`config.mk`:
```
export PLATFORM = asap7
export DESIGN_NAME = tx_frame_scheduler
export DESIGN_NICKNAME = d
export VERILOG_FILES = /design/src/rtl/tx_frame_scheduler.sv
export SDC_FILE = /design/constraint.sdc
export NUM_CORES = 1
export LEC_CHECK = 0
export BUFFER_PORTS_ARGS = -buffer_cell BUFx4_ASAP7_75t_R
export CAP_MARGIN = 10
export CORE_MARGIN = 2
export CORE_UTILIZATION = 35
export CORNER = WC
export DETAILED_ROUTE_END_ITERATION = 16
export PLACE_DENSITY = 0.6
export RECOVER_POWER = 25
export SKIP_LAST_GASP = 1
export SLEW_MARGIN = 10
export SYNTH_ARGS = -nofsm -noshare
export SYNTH_HDL_FRONTEND = slang
export SYNTH_SLANG_ARGS = --single-unit
```
`constraint.sdc`:
```
# times in ps, capacitances in fF
create_clock -name clk -period 410 [get_ports clk]
set_input_delay 61.5 -clock clk [delete_from_list [all_inputs] [get_ports clk]]
set_output_delay 61.5 -clock clk [all_outputs]
set_load 2 [all_outputs]
```
`src/rtl/tx_frame_scheduler.sv`:
```
// tx_frame_scheduler: buffers user frames in a small circular FIFO and, on a
// drain request, clears the switch FIFOs and then releases the queued frames
// one per time slot. At most one end device is serializing at any moment.
module tx_frame_scheduler #(
  parameter int DEPTH       = 4,
  parameter int NUM_PORTS   = 4,
  parameter int FRAME_W     = 16,
  parameter int SLOT_CYCLES = 24
) (
  input  logic                       clk,
  input  logic                       rst,
  input  logic                       enq_valid,
  input  logic [FRAME_W-1:0]         enq_frame,
  input  logic [1:0]                 enq_src,
  input  logic                       send_req,
  output logic [FRAME_W-1:0]         frame_out,
  output logic [NUM_PORTS-1:0]       tx_valid,
  output logic                       sw_clear,
  output logic                       busy,
  output logic [$clog2(DEPTH+1)-1:0] count,
  output logic                       full,
  output logic                       empty,
  output logic                       overflow,
  output logic                       drain_done
);

  localparam int PTR_W  = $clog2(DEPTH);
  localparam int CNT_W  = $clog2(DEPTH+1);
  localparam int SLOT_W = $clog2(SLOT_CYCLES);
  localparam int ENT_W  = FRAME_W + 2;

  typedef enum logic [2:0] {
    IDLE,
    CLEAR,
    ISSUE,
    WAIT,
    DONE
  } state_t;

  state_t             state;
  state_t             next_state;
  logic [ENT_W-1:0]   mem [DEPTH];
  logic [PTR_W-1:0]   rd_ptr;
  logic [PTR_W-1:0]   wr_ptr;
  logic [SLOT_W-1:0]  slot_cnt;
  logic [CNT_W-1:0]   next_count;
  logic               push;
  logic               pop;
  logic [ENT_W-1:0]   head;
  logic [1:0]         head_src;

  assign head     = mem[rd_ptr];
  assign head_src = head[ENT_W-1:FRAME_W];

  // Next-state logic; the head entry is popped on the edge that enters ISSUE
  // so the strobe and the count decrement become visible together.
  always_comb begin
    next_state = state;
    pop        = 1'b0;
    push       = enq_valid && !full;
    case (state)
      IDLE:    if (send_req) next_state = CLEAR;
      CLEAR:   next_state = (count != '0) ? ISSUE : DONE;
      ISSUE:   next_state = WAIT;
      WAIT:    if (slot_cnt == '0) next_state = (count != '0) ? ISSUE : DONE;
      DONE:    next_state = IDLE;
      default: next_state = IDLE;
    endcase
    pop = (next_state == ISSUE);
    next_count = count;
    if (push && !pop) next_count = count + CNT_W'(1);
    else if (pop && !push) next_count = count - CNT_W'(1);
  end

  // Queue storage; contents need no reset because occupancy is tracked by count.
  always_ff @(posedge clk) begin
    if (push) mem[wr_ptr] <= {enq_src, enq_frame};
  end

  // Queue pointers and occupancy flags.
  always_ff @(posedge clk or posedge rst) begin
    if (rst) begin
      rd_ptr <= '0;
      wr_ptr <= '0;
      count  <= '0;
      full   <= 1'b0;
      empty  <= 1'b1;
    end else begin
      if (push) wr_ptr <= wr_ptr + PTR_W'(1);
      if (pop)  rd_ptr <= rd_ptr + PTR_W'(1);
      count <= next_count;
      full  <= (next_count == CNT_W'(DEPTH));
      empty <= (next_count == '0);
    end
  end

  // State register and slot counter pacing successive issues.
  always_ff @(posedge clk or posedge rst) begin
    if (rst) begin
      state    <= IDLE;
      slot_cnt <= '0;
    end else begin
      state <= next_state;
      if (state == ISSUE) slot_cnt <= SLOT_W'(SLOT_CYCLES - 2);
      else if (state == WAIT && slot_cnt != '0) slot_cnt <= slot_cnt - SLOT_W'(1);
    end
  end

  // Registered outputs derived from the upcoming state and queue activity.
  always_ff @(posedge clk or posedge rst) begin
    if (rst) begin
      frame_out  <= '0;
      tx_valid   <= '0;
      sw_clear   <= 1'b0;
      busy       <= 1'b0;
      overflow   <= 1'b0;
      drain_done <= 1'b0;
    end else begin
      sw_clear   <= (next_state == CLEAR);
      drain_done <= (next_state == DONE);
      busy       <= (next_state != IDLE);
      overflow   <= enq_valid && full;
      tx_valid   <= '0;
      if (pop) begin
        frame_out <= head[FRAME_W-1:0];
        if (int'(head_src) < NUM_PORTS) tx_valid <= NUM_PORTS'(1) << head_src;
      end
    end
  end

endmodule

```
==> results of run 1 <==
==> final cells by class <==
| class | instances | area, sq um |
|---|---|---|
| clock inverters | 4 | 0.3208 |
| tie cells | 40 | 1.750 |
| clock buffers | 12 | 1.356 |
| multi-input cells | 316 | 30.33 |
| fillers | 1011 | 114.2 |
| repair buffers | 102 | 9.769 |
| inverters | 73 | 3.222 |
| flip-flops and latches | 112 | 36.16 |
| well taps | 104 | 3.033 |
==> stage by stage <==
| step | setup WS [ps] | std cells | util [%] |
|---|---|---|---|
| final | 7.342 | 763 | 42.93 |
| after global routing | -6.510 | 763 | 42.93 |
| after CTS | 1.868 | 749 | 42.43 |
| after detailed placement | 12.49 | 726 | 41.34 |
| after global placement | 13.24 | 726 | 41.34 |
| after floorplan | -8.128 | 572 | - |
==> path summary, 6_finish.rpt <==
kind                              startpoint       endpoint  slack [ps]  cells past startpoint
worst max-delay path              drain_done  frame_out[15]           7                      6
worst min-delay path            enq_frame[1]      mem[2][1]          29                      3
worst max register to register    drain_done  frame_out[15]           7                      6
worst min register to register   slot_cnt[4]    slot_cnt[4]          81                      1
max in group asynchronous                rst   frame_out[5]         169                      3
min in group asynchronous                rst       count[1]          53                      2
==> timing repair <==
item,in CTS,in global routing
hold buffers,6,13
pin swaps,0,2
setup buffers,1,1
hold endpoints to repair,9,50
setup endpoints to repair,1,19
resized for setup,0,3
==> routing by layer <==
metal / vias to the layer above / global-route usage [%] / wire length [um]
M7: - / 0 / 0
M6: 0 / 0 / 0
M5: 0 / 1.245 / 33
M4: 32 / 2.045 / 107
M3: 194 / 9.252 / 622
M2: 2588 / 12.44 / 625
M1: 1934 / - / -
==> cell families (layout without fill, tap and decap cells) <==
logic type | after synthesis | in the layout | synth area share, %
XOR/XNOR | 9 | 9 | 2.020
AND/OR/NAND/NOR | 167 | 167 | 20.74
flip-flops | 112 | 112 | 50.09
AO/OA/AOI/OAI | 140 | 140 | 19.25
other | 1 | 40 | 0.06059
buffers and inverters | 104 | 191 | 7.837
==> flip-flops by register name, indices dropped and copies added, names as in the netlist <==
name and flops:
sw_clear 1, busy 1, frame_out 16, state 2
count 3, wr_ptr 2, tx_valid 4, drain_done 1
empty 1, slot_cnt 5, mem 72, overflow 1
full 1, rd_ptr 2
==> cell usage after synthesis (all sizes together) <==
library cell  count
AO21             80
OR2               2
OA211            35
DFFHQN           72
AND3              8
XNOR2             5
BUF              31
AND2              8
OR3              19
DFFASRHQN        40
NAND2            41
INV              73
AO221             1
TIEHI             1
OAI21             4
OA21             18
AND5              3
NOR2             75
OR4               2
XOR2              4
AOI211            2
NAND3             1
AND4              8
==> worst min-delay path, stage by stage <==
cell and delay (ps):
BUFx2 23, BUFx4 39, AO21x1 32
==> power by group <==
part,internal (uW),switching (uW)
clock,49.8,80.7
combinational,355,304
sequential,469,80.5
total,873,465
==> run metrics, run 1 <==
largest cells by area after synthesis=DFFHQNx1 29%, DFFASRHQNx1 21%, AO21x1 9.6%, NOR2x1 9.1%, OA211x2 5.7%; Worst slew margin=1.674%; CTS tree=built; Final Cell Area=85.93 sq um; Initial DRT Pass Iterations=4; Hold WC Path Type=in -> reg; Pins Over Slew Limit=0; Die Y=18.36 um; Critical Path End Type=flop; clock sink count=112; Root Buffer Master=BUFx4; Post-Route WL=1388 um; maximum clock rate=2484 MHz; fin crit period=402.7 ps; critical path peak fanout=10; Yosys top cell area share=29.09%; Worst-path clk slew=47 ps; port bufs=50; Worst EP required=482 ps; Setup Skew=7.382 ps; critical path type=reg -> reg; antenna-violating nets left=0; Lkg Pwr=0.8983 uW; via/cell ratio=6.223; DRC=0; hold_ws=28.77 ps; vias in the first global route=4,373; TritonCTS buffer count=9; vias=4,748; Inserted Diodes=0; sequential-to-total area share from yosys stat=50.09%; global route overflow=0; clock latency on the worst-skew pair=99 ps; final count of hold timing violations=0; Slew @ Worst Pin=314.6 ps; outcome=completed; Yosys cell types=28; synth warn=1; global-route wire length before repair=2247 um; Chip Width=18.36 um; largest net degree at the start of global routing=38; synthesized flop and latch total=112; slowest stage cell, crit path=DFFASRHQNx1; commonest non-fill, non-tap cells in the layout=79 x AO21x1, 75 x NOR2x1, 72 x DFFHQNx1, 71 x INVx1, 59 x BUFx4; GRT Overall Usage=5.092%; commonest non-fill, non-tap cell in the layout=AO21x1; Initial Utilization=36.07%; Rows=52; Syn Inst Count=533; # H-tree levels=3; core region area=200.2 sq um; Layout Nets=676; TNS Setup=0 ps; slowest stage delay, CP=116 ps; Post-Place Cell Area=82.74 sq um; post-DP HPWL=996.6 um; CP Launch Type=flop; PD cells=15,580 nW/um^2; largest area contributor in the netlist=DFFHQNx1; Final setup viols=0; max-capacitance violation count=0; share of cells above drive strength 1=29.29%; Mean Syn Cell Area=0.1354 sq um; P&R area growth vs syn=19.05%; 1st-iter DRT viols=156; Synth Cell Area=72.19 sq um; CP arrival=474 ps; Routed WL per cell=1.819 um; critical path buffer and inverter count=2; total power=1339 uW; die area=337.1 sq um; crit-path cells=BUFx3, OA211x2, NAND2x2, BUFx6f, OR3x1, OA21x2; crit share post-route=98.21%; maximum ir drop on the vdd rail=0.003282 V; CP delay by family, top=flip-flops; GPL Wtd Cong=0.5591; setup repair after global routing missed its margin=yes; # IOs=51; CTS max path bufs=2
Power figures use the tool's default switching activity.
==> run 2: changes to the inputs <==
--- a/config.mk
+++ b/config.mk
@@ -7,11 +7,13 @@
 export LEC_CHECK = 0
 export BUFFER_PORTS_ARGS = -buffer_cell BUFx4_ASAP7_75t_R
 export CAP_MARGIN = 10
+export CELL_PAD_IN_SITES_DETAIL_PLACEMENT = 0
+export CELL_PAD_IN_SITES_GLOBAL_PLACEMENT = 2
 export CORE_MARGIN = 2
 export CORE_UTILIZATION = 35
 export CORNER = WC
 export DETAILED_ROUTE_END_ITERATION = 16
-export PLACE_DENSITY = 0.6
+export PLACE_DENSITY = 0.8
 export RECOVER_POWER = 25
 export SKIP_LAST_GASP = 1
 export SLEW_MARGIN = 10
==> run 2 against run 1 <==
  * Utilization rose by 0.46 points
  * Total power is 1.3% higher
  * Non-clock buffer count is 6 higher
  * Final cell count is 0.79% higher
  * Sequential cell count stayed put
  * Via count increased by 0.70%
  * Critical path depth down 1
  * Global-route usage up 0.065 points
  * Fmax down 1.7%
  * Cell area up 1.1%
==> run metrics, run 2 (synthesis gave the netlist of run 1 again) <==
outcome=completed; port bufs=50; crit share post-route=99.90%; setup ws final=0.4185 ps; Final setup viols=0; Initial Utilization=36.07%; M3 Use GR=10.59%; TritonCTS buffer count=9; maximum ir drop on the vdd rail=0.003120 V; depth of the worst register-to-register path=5; commonest non-fill, non-tap cell in the layout=AO21x1; fin crit period=409.6 ps; CP arrival=480 ps; TNS Setup=0 ps; critical path peak fanout=8; Worst-path clk slew=52 ps; WHS Endpoint=mem[3][13]; Root Buffer Master=BUFx4; Hold Crit Depth=3; largest net degree at the start of global routing=34; Post-Route WL=1412 um; Lkg Pwr=0.9036 uW; Clock power frac=11.2%; Inserted Diodes=0; Comb power frac=48.4%; sequential cell fraction of total power=40.4%; Layout Nets=682; worst r2r src=slot_cnt[4]; GPL Wtd Cong=0.5485; GRT Overall Usage=5.157%; final count of hold timing violations=0; global route overflow=0; M2 usage=11.45%; GR peak layer=M2; Critical R2R Capture=full; 1st-iter DRT viols=76; via/cell ratio=6.217; Die Y=18.36 um; M4 Use GR=1.931%; commonest non-fill, non-tap cells in the layout=79 x AO21x1, 75 x NOR2x1, 72 x DFFHQNx1, 71 x INVx1, 59 x BUFx4; PD cells=15,620 nW/um^2; dpl ws=-8.705 ps; DRC=0; CTS max path bufs=2; clock sink count=112; Worst EP required=481 ps; die area=337.1 sq um; CTS tree=built; Pint=884.9 uW; Routed WL per cell=1.836 um; Slew @ Worst Pin=243.4 ps; CP Launch Type=flop; Pins Over Slew Limit=0; Setup Skew=9.136 ps; Biggest register=mem; core region area=200.2 sq um; share of cells above drive strength 1=29.92%; Rows=52; antenna-violating nets left=0; post-DP HPWL=985.2 um; # IOs=51; max reg flops=72; Top Registers=mem: 72 flops, frame_out: 16 flops, slot_cnt: 5 flops; NetSw=471.2 uW; fill count=1,004; Worst slew margin=23.95%; HP Start=enq_frame[13]; switch share=34.72%; Hold WC Path Type=in -> reg; Initial DRT Pass Iterations=3; vias in the first global route=4,519; # H-tree levels=3; P&R area growth vs syn=20.32%; global-route wire length before repair=2253 um; vias=4,781; clock latency on the worst-skew pair=101 ps; Chip Width=18.36 um; maximum clock rate=2442 MHz; max-capacitance violation count=0; critical path type=reg -> reg; Critical Path End Type=flop; setup repair after global routing missed its margin=yes; R2R Setup Slk=0.4 ps
[run 2: changes by cell type in the layout (fill, tap and decap cells not counted)]
cell,change
BUFx6f,-5
CKINVDCx8,+1
BUFx10,-1
CKINVDCx6p67,+1
BUFx2,+8
BUFx3,+3
BUFx24,+1
INVx3,-3
INVx6,+1
[run 2: layout make-up]
cell class	instances	area (sq um)	area share [%]
inverters	73	3.222	3.710
clock buffers	12	1.545	1.779
tie cells	40	1.750	2.014
multi-input cells	316	30.33	34.92
well taps	104	3.033	3.492
clock inverters	4	0.8894	1.024
flip-flops and latches	112	36.16	41.63
repair buffers	108	9.929	11.43
[run 2: worst max-delay path by stage]
stage | from | end | slack [ps]
floorplan | drain_done | empty | -8
global placement | drain_done | full | 2
detailed placement | drain_done | full | -9
CTS | slot_cnt[4] | tx_valid[3] | 0.6
global route | drain_done | frame_out[4] | -6
finish | slot_cnt[4] | full | 0.4
[run 2: critical path: stages, from the launching register on]
cell	delay (ps)
DFFASRHQNx1	101
AND5x1	70
OA211x2	69
AND2x2	51
AND5x1	63
OR3x1	25
[run 2: power by group through the flow]
stage | clock network [uW] | registers, uW | logic [uW]
finish | 152 | 548 | 657
global route | 162 | 555 | 698
CTS | 155 | 548 | 663
detailed placement | 0 | 559 | 655
global placement | 0 | 558 | 648
floorplan | 0 | 558 | 520
[run 2: stage by stage]
step                utilization [%]  area (sq um)  hold slack [ps]  cells  total power (uW)
floorplan                         -         73.92            68.95    572              1078
global placement              41.35         82.77            80.60    731              1206
detailed placement            41.35         82.77            82.87    731              1214
CTS                           43.34         86.75            14.74    768              1367
global route                  43.39         86.85            16.70    769              1415
finish                        43.39         86.85            25.79    769              1357
[run 2: timing repair]
action,in CTS,in global routing
pin swaps,0,2
setup endpoints to repair,3,22
hold buffers,20,0
gates resized for setup,0,3
endpoints found under the hold margin,82,0
setup buffers,1,1
[run 2: layer usage]
| metal | part of all wire (%) | vias to the layer above | wire [um] |
|---|---|---|---|
| M7 | 0 | - | 0 |
| M6 | 0 | 0 | 0 |
| M5 | 2.0 | 0 | 28 |
| M3 | 49 | 217 | 694 |
| M2 | 41 | 2589 | 583 |
| M1 | - | 1945 | - |
| M4 | 7.5 | 30 | 106 |
==> run 3: changes to the inputs <==
--- a/config.mk
+++ b/config.mk
@@ -20,3 +20,4 @@
 export SYNTH_ARGS = -nofsm -noshare
 export SYNTH_HDL_FRONTEND = slang
 export SYNTH_SLANG_ARGS = --single-unit
+export TNS_END_PERCENT = 30
==> constraint.sdc (replaced) <==
# times in ps, capacitances in fF
create_clock -name clk -period 410 [get_ports clk]
set_input_delay 61.5 -clock clk [delete_from_list [all_inputs] [get_ports clk]]
set_output_delay 61.5 -clock clk [all_outputs]
set_load 10 [all_outputs]
==> run 3 against run 2 <==
  * Wire length shrank 2.3%
  * Hold slack improved by 0.62 ps
  * Clock power increased by 7%
  * Utilization is 0.31 points higher
  * Sequential share of layout area fell by 0.30 points
  * Sequential cell count unchanged
  * Highest routed layer unchanged
==> run metrics, run 3 (synthesis gave the netlist of run 1 again) <==
1st-iter DRT viols=85; CP Launch Type=flop; core region area=200.2 sq um; commonest non-fill, non-tap cell in the layout=AO21x1; Comb power frac=51.6%; final std cells w/o fill=769; Worst slew margin=44.50%; Rows=52; Worst-path clk slew=49 ps; # H-tree levels=3; NetSw=558.4 uW; GPL Wtd Cong=0.5491; Worst Setup SP=slot_cnt[2]; Critical Path End Type=flop; critical path type=reg -> reg; commonest non-fill, non-tap cells in the layout=79 x AO21x1, 75 x NOR2x1, 73 x INVx1, 72 x DFFHQNx1, 56 x BUFx4; post-DP HPWL=962.9 um; slowest stage cell, crit path=DFFASRHQNx1; Final Core Density=43.71%; Slew @ Worst Pin=177.6 ps; clock latency on the worst-skew pair=99 ps; Pins Over Slew Limit=0; fill count=1,003; # IOs=51; Initial DRT Pass Iterations=4; max-capacitance violation count=0; TritonCTS buffer count=9; Inserted Diodes=0; critical path peak fanout=5; max reg flops=72; Chip Width=18.36 um; Post-Route WL=1380 um; CTS max path bufs=2; fin crit period=405.2 ps; crit-path cells=AND5x2, OA211x2, BUFx6f, AND4x1, AO21x1, XNOR2x1; Die Y=18.36 um; clock sink count=112; Routed WL per cell=1.795 um; setup repair after global routing missed its margin=yes; maximum clock rate=2468 MHz; via/cell ratio=6.155; outcome=completed; sequential cell fraction of total power=37.3%; port bufs=50; CTS tree=built; Root Buffer Master=BUFx4; Layout Nets=682; Setup Skew=7.804 ps; die area=337.1 sq um; Hold WC Path Type=in -> reg; Top Registers=mem: 72 flops, frame_out: 16 flops, slot_cnt: 5 flops; Biggest register=mem; Lkg Pwr=0.9272 uW; DRC=0; Clock power frac=11.0%; worst r2r src=slot_cnt[2]; HP Start=send_req; final count of hold timing violations=0; Final setup viols=0; PD cells=16,810 nW/um^2; slowest stage delay, CP=101 ps; Initial Utilization=36.07%; GRT Overall Usage=4.941%; Worst EP required=481 ps; antenna-violating nets left=0; crit share post-route=98.82%; maximum ir drop on the vdd rail=0.005101 V; largest net degree at the start of global routing=37; Pint=911.1 uW; P&R area growth vs syn=21.19%; global route overflow=0; vias=4,733; share of cells above drive strength 1=29.77%; global-route wire length before repair=2163 um; switch share=37.97%; placed cells=729; CP arrival=476 ps; vias in the first global route=4,334
run 3: cell count changes in the layout (fill, tap and decap cells not counted), moves of 2 or more:
cell / before / now
INVx1: 71 / 73
BUFx6f: 4 / 13
BUFx4: 59 / 56
INVx4: 0 / 2
BUFx2: 44 / 39
INVx2: 2 / 0
BUFx5: 4 / 1
BUFx10: 0 / 3
run 3: final cells by class:
| cell class | instances | area [sq um] | area share, % |
|---|---|---|---|
| sequential | 112 | 36.16 | 41.33 |
| multi-input combinational | 316 | 30.50 | 34.87 |
| timing repair buffer | 108 | 10.38 | 11.87 |
| inverter | 73 | 3.193 | 3.650 |
| tap | 104 | 3.033 | 3.467 |
| clock buffer | 13 | 1.968 | 2.250 |
| tie | 40 | 1.750 | 2.000 |
| clock inverter | 3 | 0.4957 | 0.5667 |
run 3: per-stage QoR:
stage | instance area (sq um) | power, uW | setup TNS, ps | hold WS [ps] | worst slack (ps)
after floorplan | 73.92 | 1171 | -11.77 | 68.95 | -8.919
after global placement | 82.79 | 1300 | 0 | 101.2 | 5.524
after detailed placement | 82.79 | 1306 | -6.826 | 101.4 | -4.330
after CTS | 86.40 | 1471 | -0.7523 | 0.1951 | -0.7523
after global routing | 87.48 | 1529 | -25.73 | 19.78 | -7.894
final | 87.48 | 1470 | 0 | 26.41 | 4.832
run 3: repair_timing:
action                                 CTS  global route
setup buffers                            2             2
endpoints found under the hold margin   41            28
setup endpoints to repair                4            14
gates resized for setup                  1            10
pin swaps                                1             7
hold buffers                            12             8
run 3: power groups by stage:
stage                     clock, uW  combinational (uW)  sequential (uW)
after global placement            0                 742              558
after floorplan                   0                 613              558
final                           162                 759              549
after global routing            173                 799              557
after CTS                       165                 757              549
after detailed placement          0                 746              560
run 3: worst max-delay path, delay by kind of cell, from the launching register on:
family	cells	cell delay [ps]
buf+inv	1	35
xor+xnor	1	34
simple gates	2	116
compound gates	2	90
flops	1	101
run 3: final timing paths:
check | endpoint | slack [ps] | depth (start not counted)
min in group asynchronous | frame_out[10] | 35 | 3
hold reg to reg | mem[1][12] | 101 | 2
hold / removal | sw_clear | 26 | 3
setup / recovery | count[1] | 5 | 6
max in group asynchronous | frame_out[1] | 221 | 4
setup reg to reg | count[1] | 5 | 6
run 3: layer usage:
layer	vias to the layer above	GRT usage [%]	wire, um
M1	1945	-	-
M2	2584	10.96	589
M3	167	9.959	670
M4	37	1.497	81
M5	0	1.656	39
M6	0	0	0
M7	-	0	0
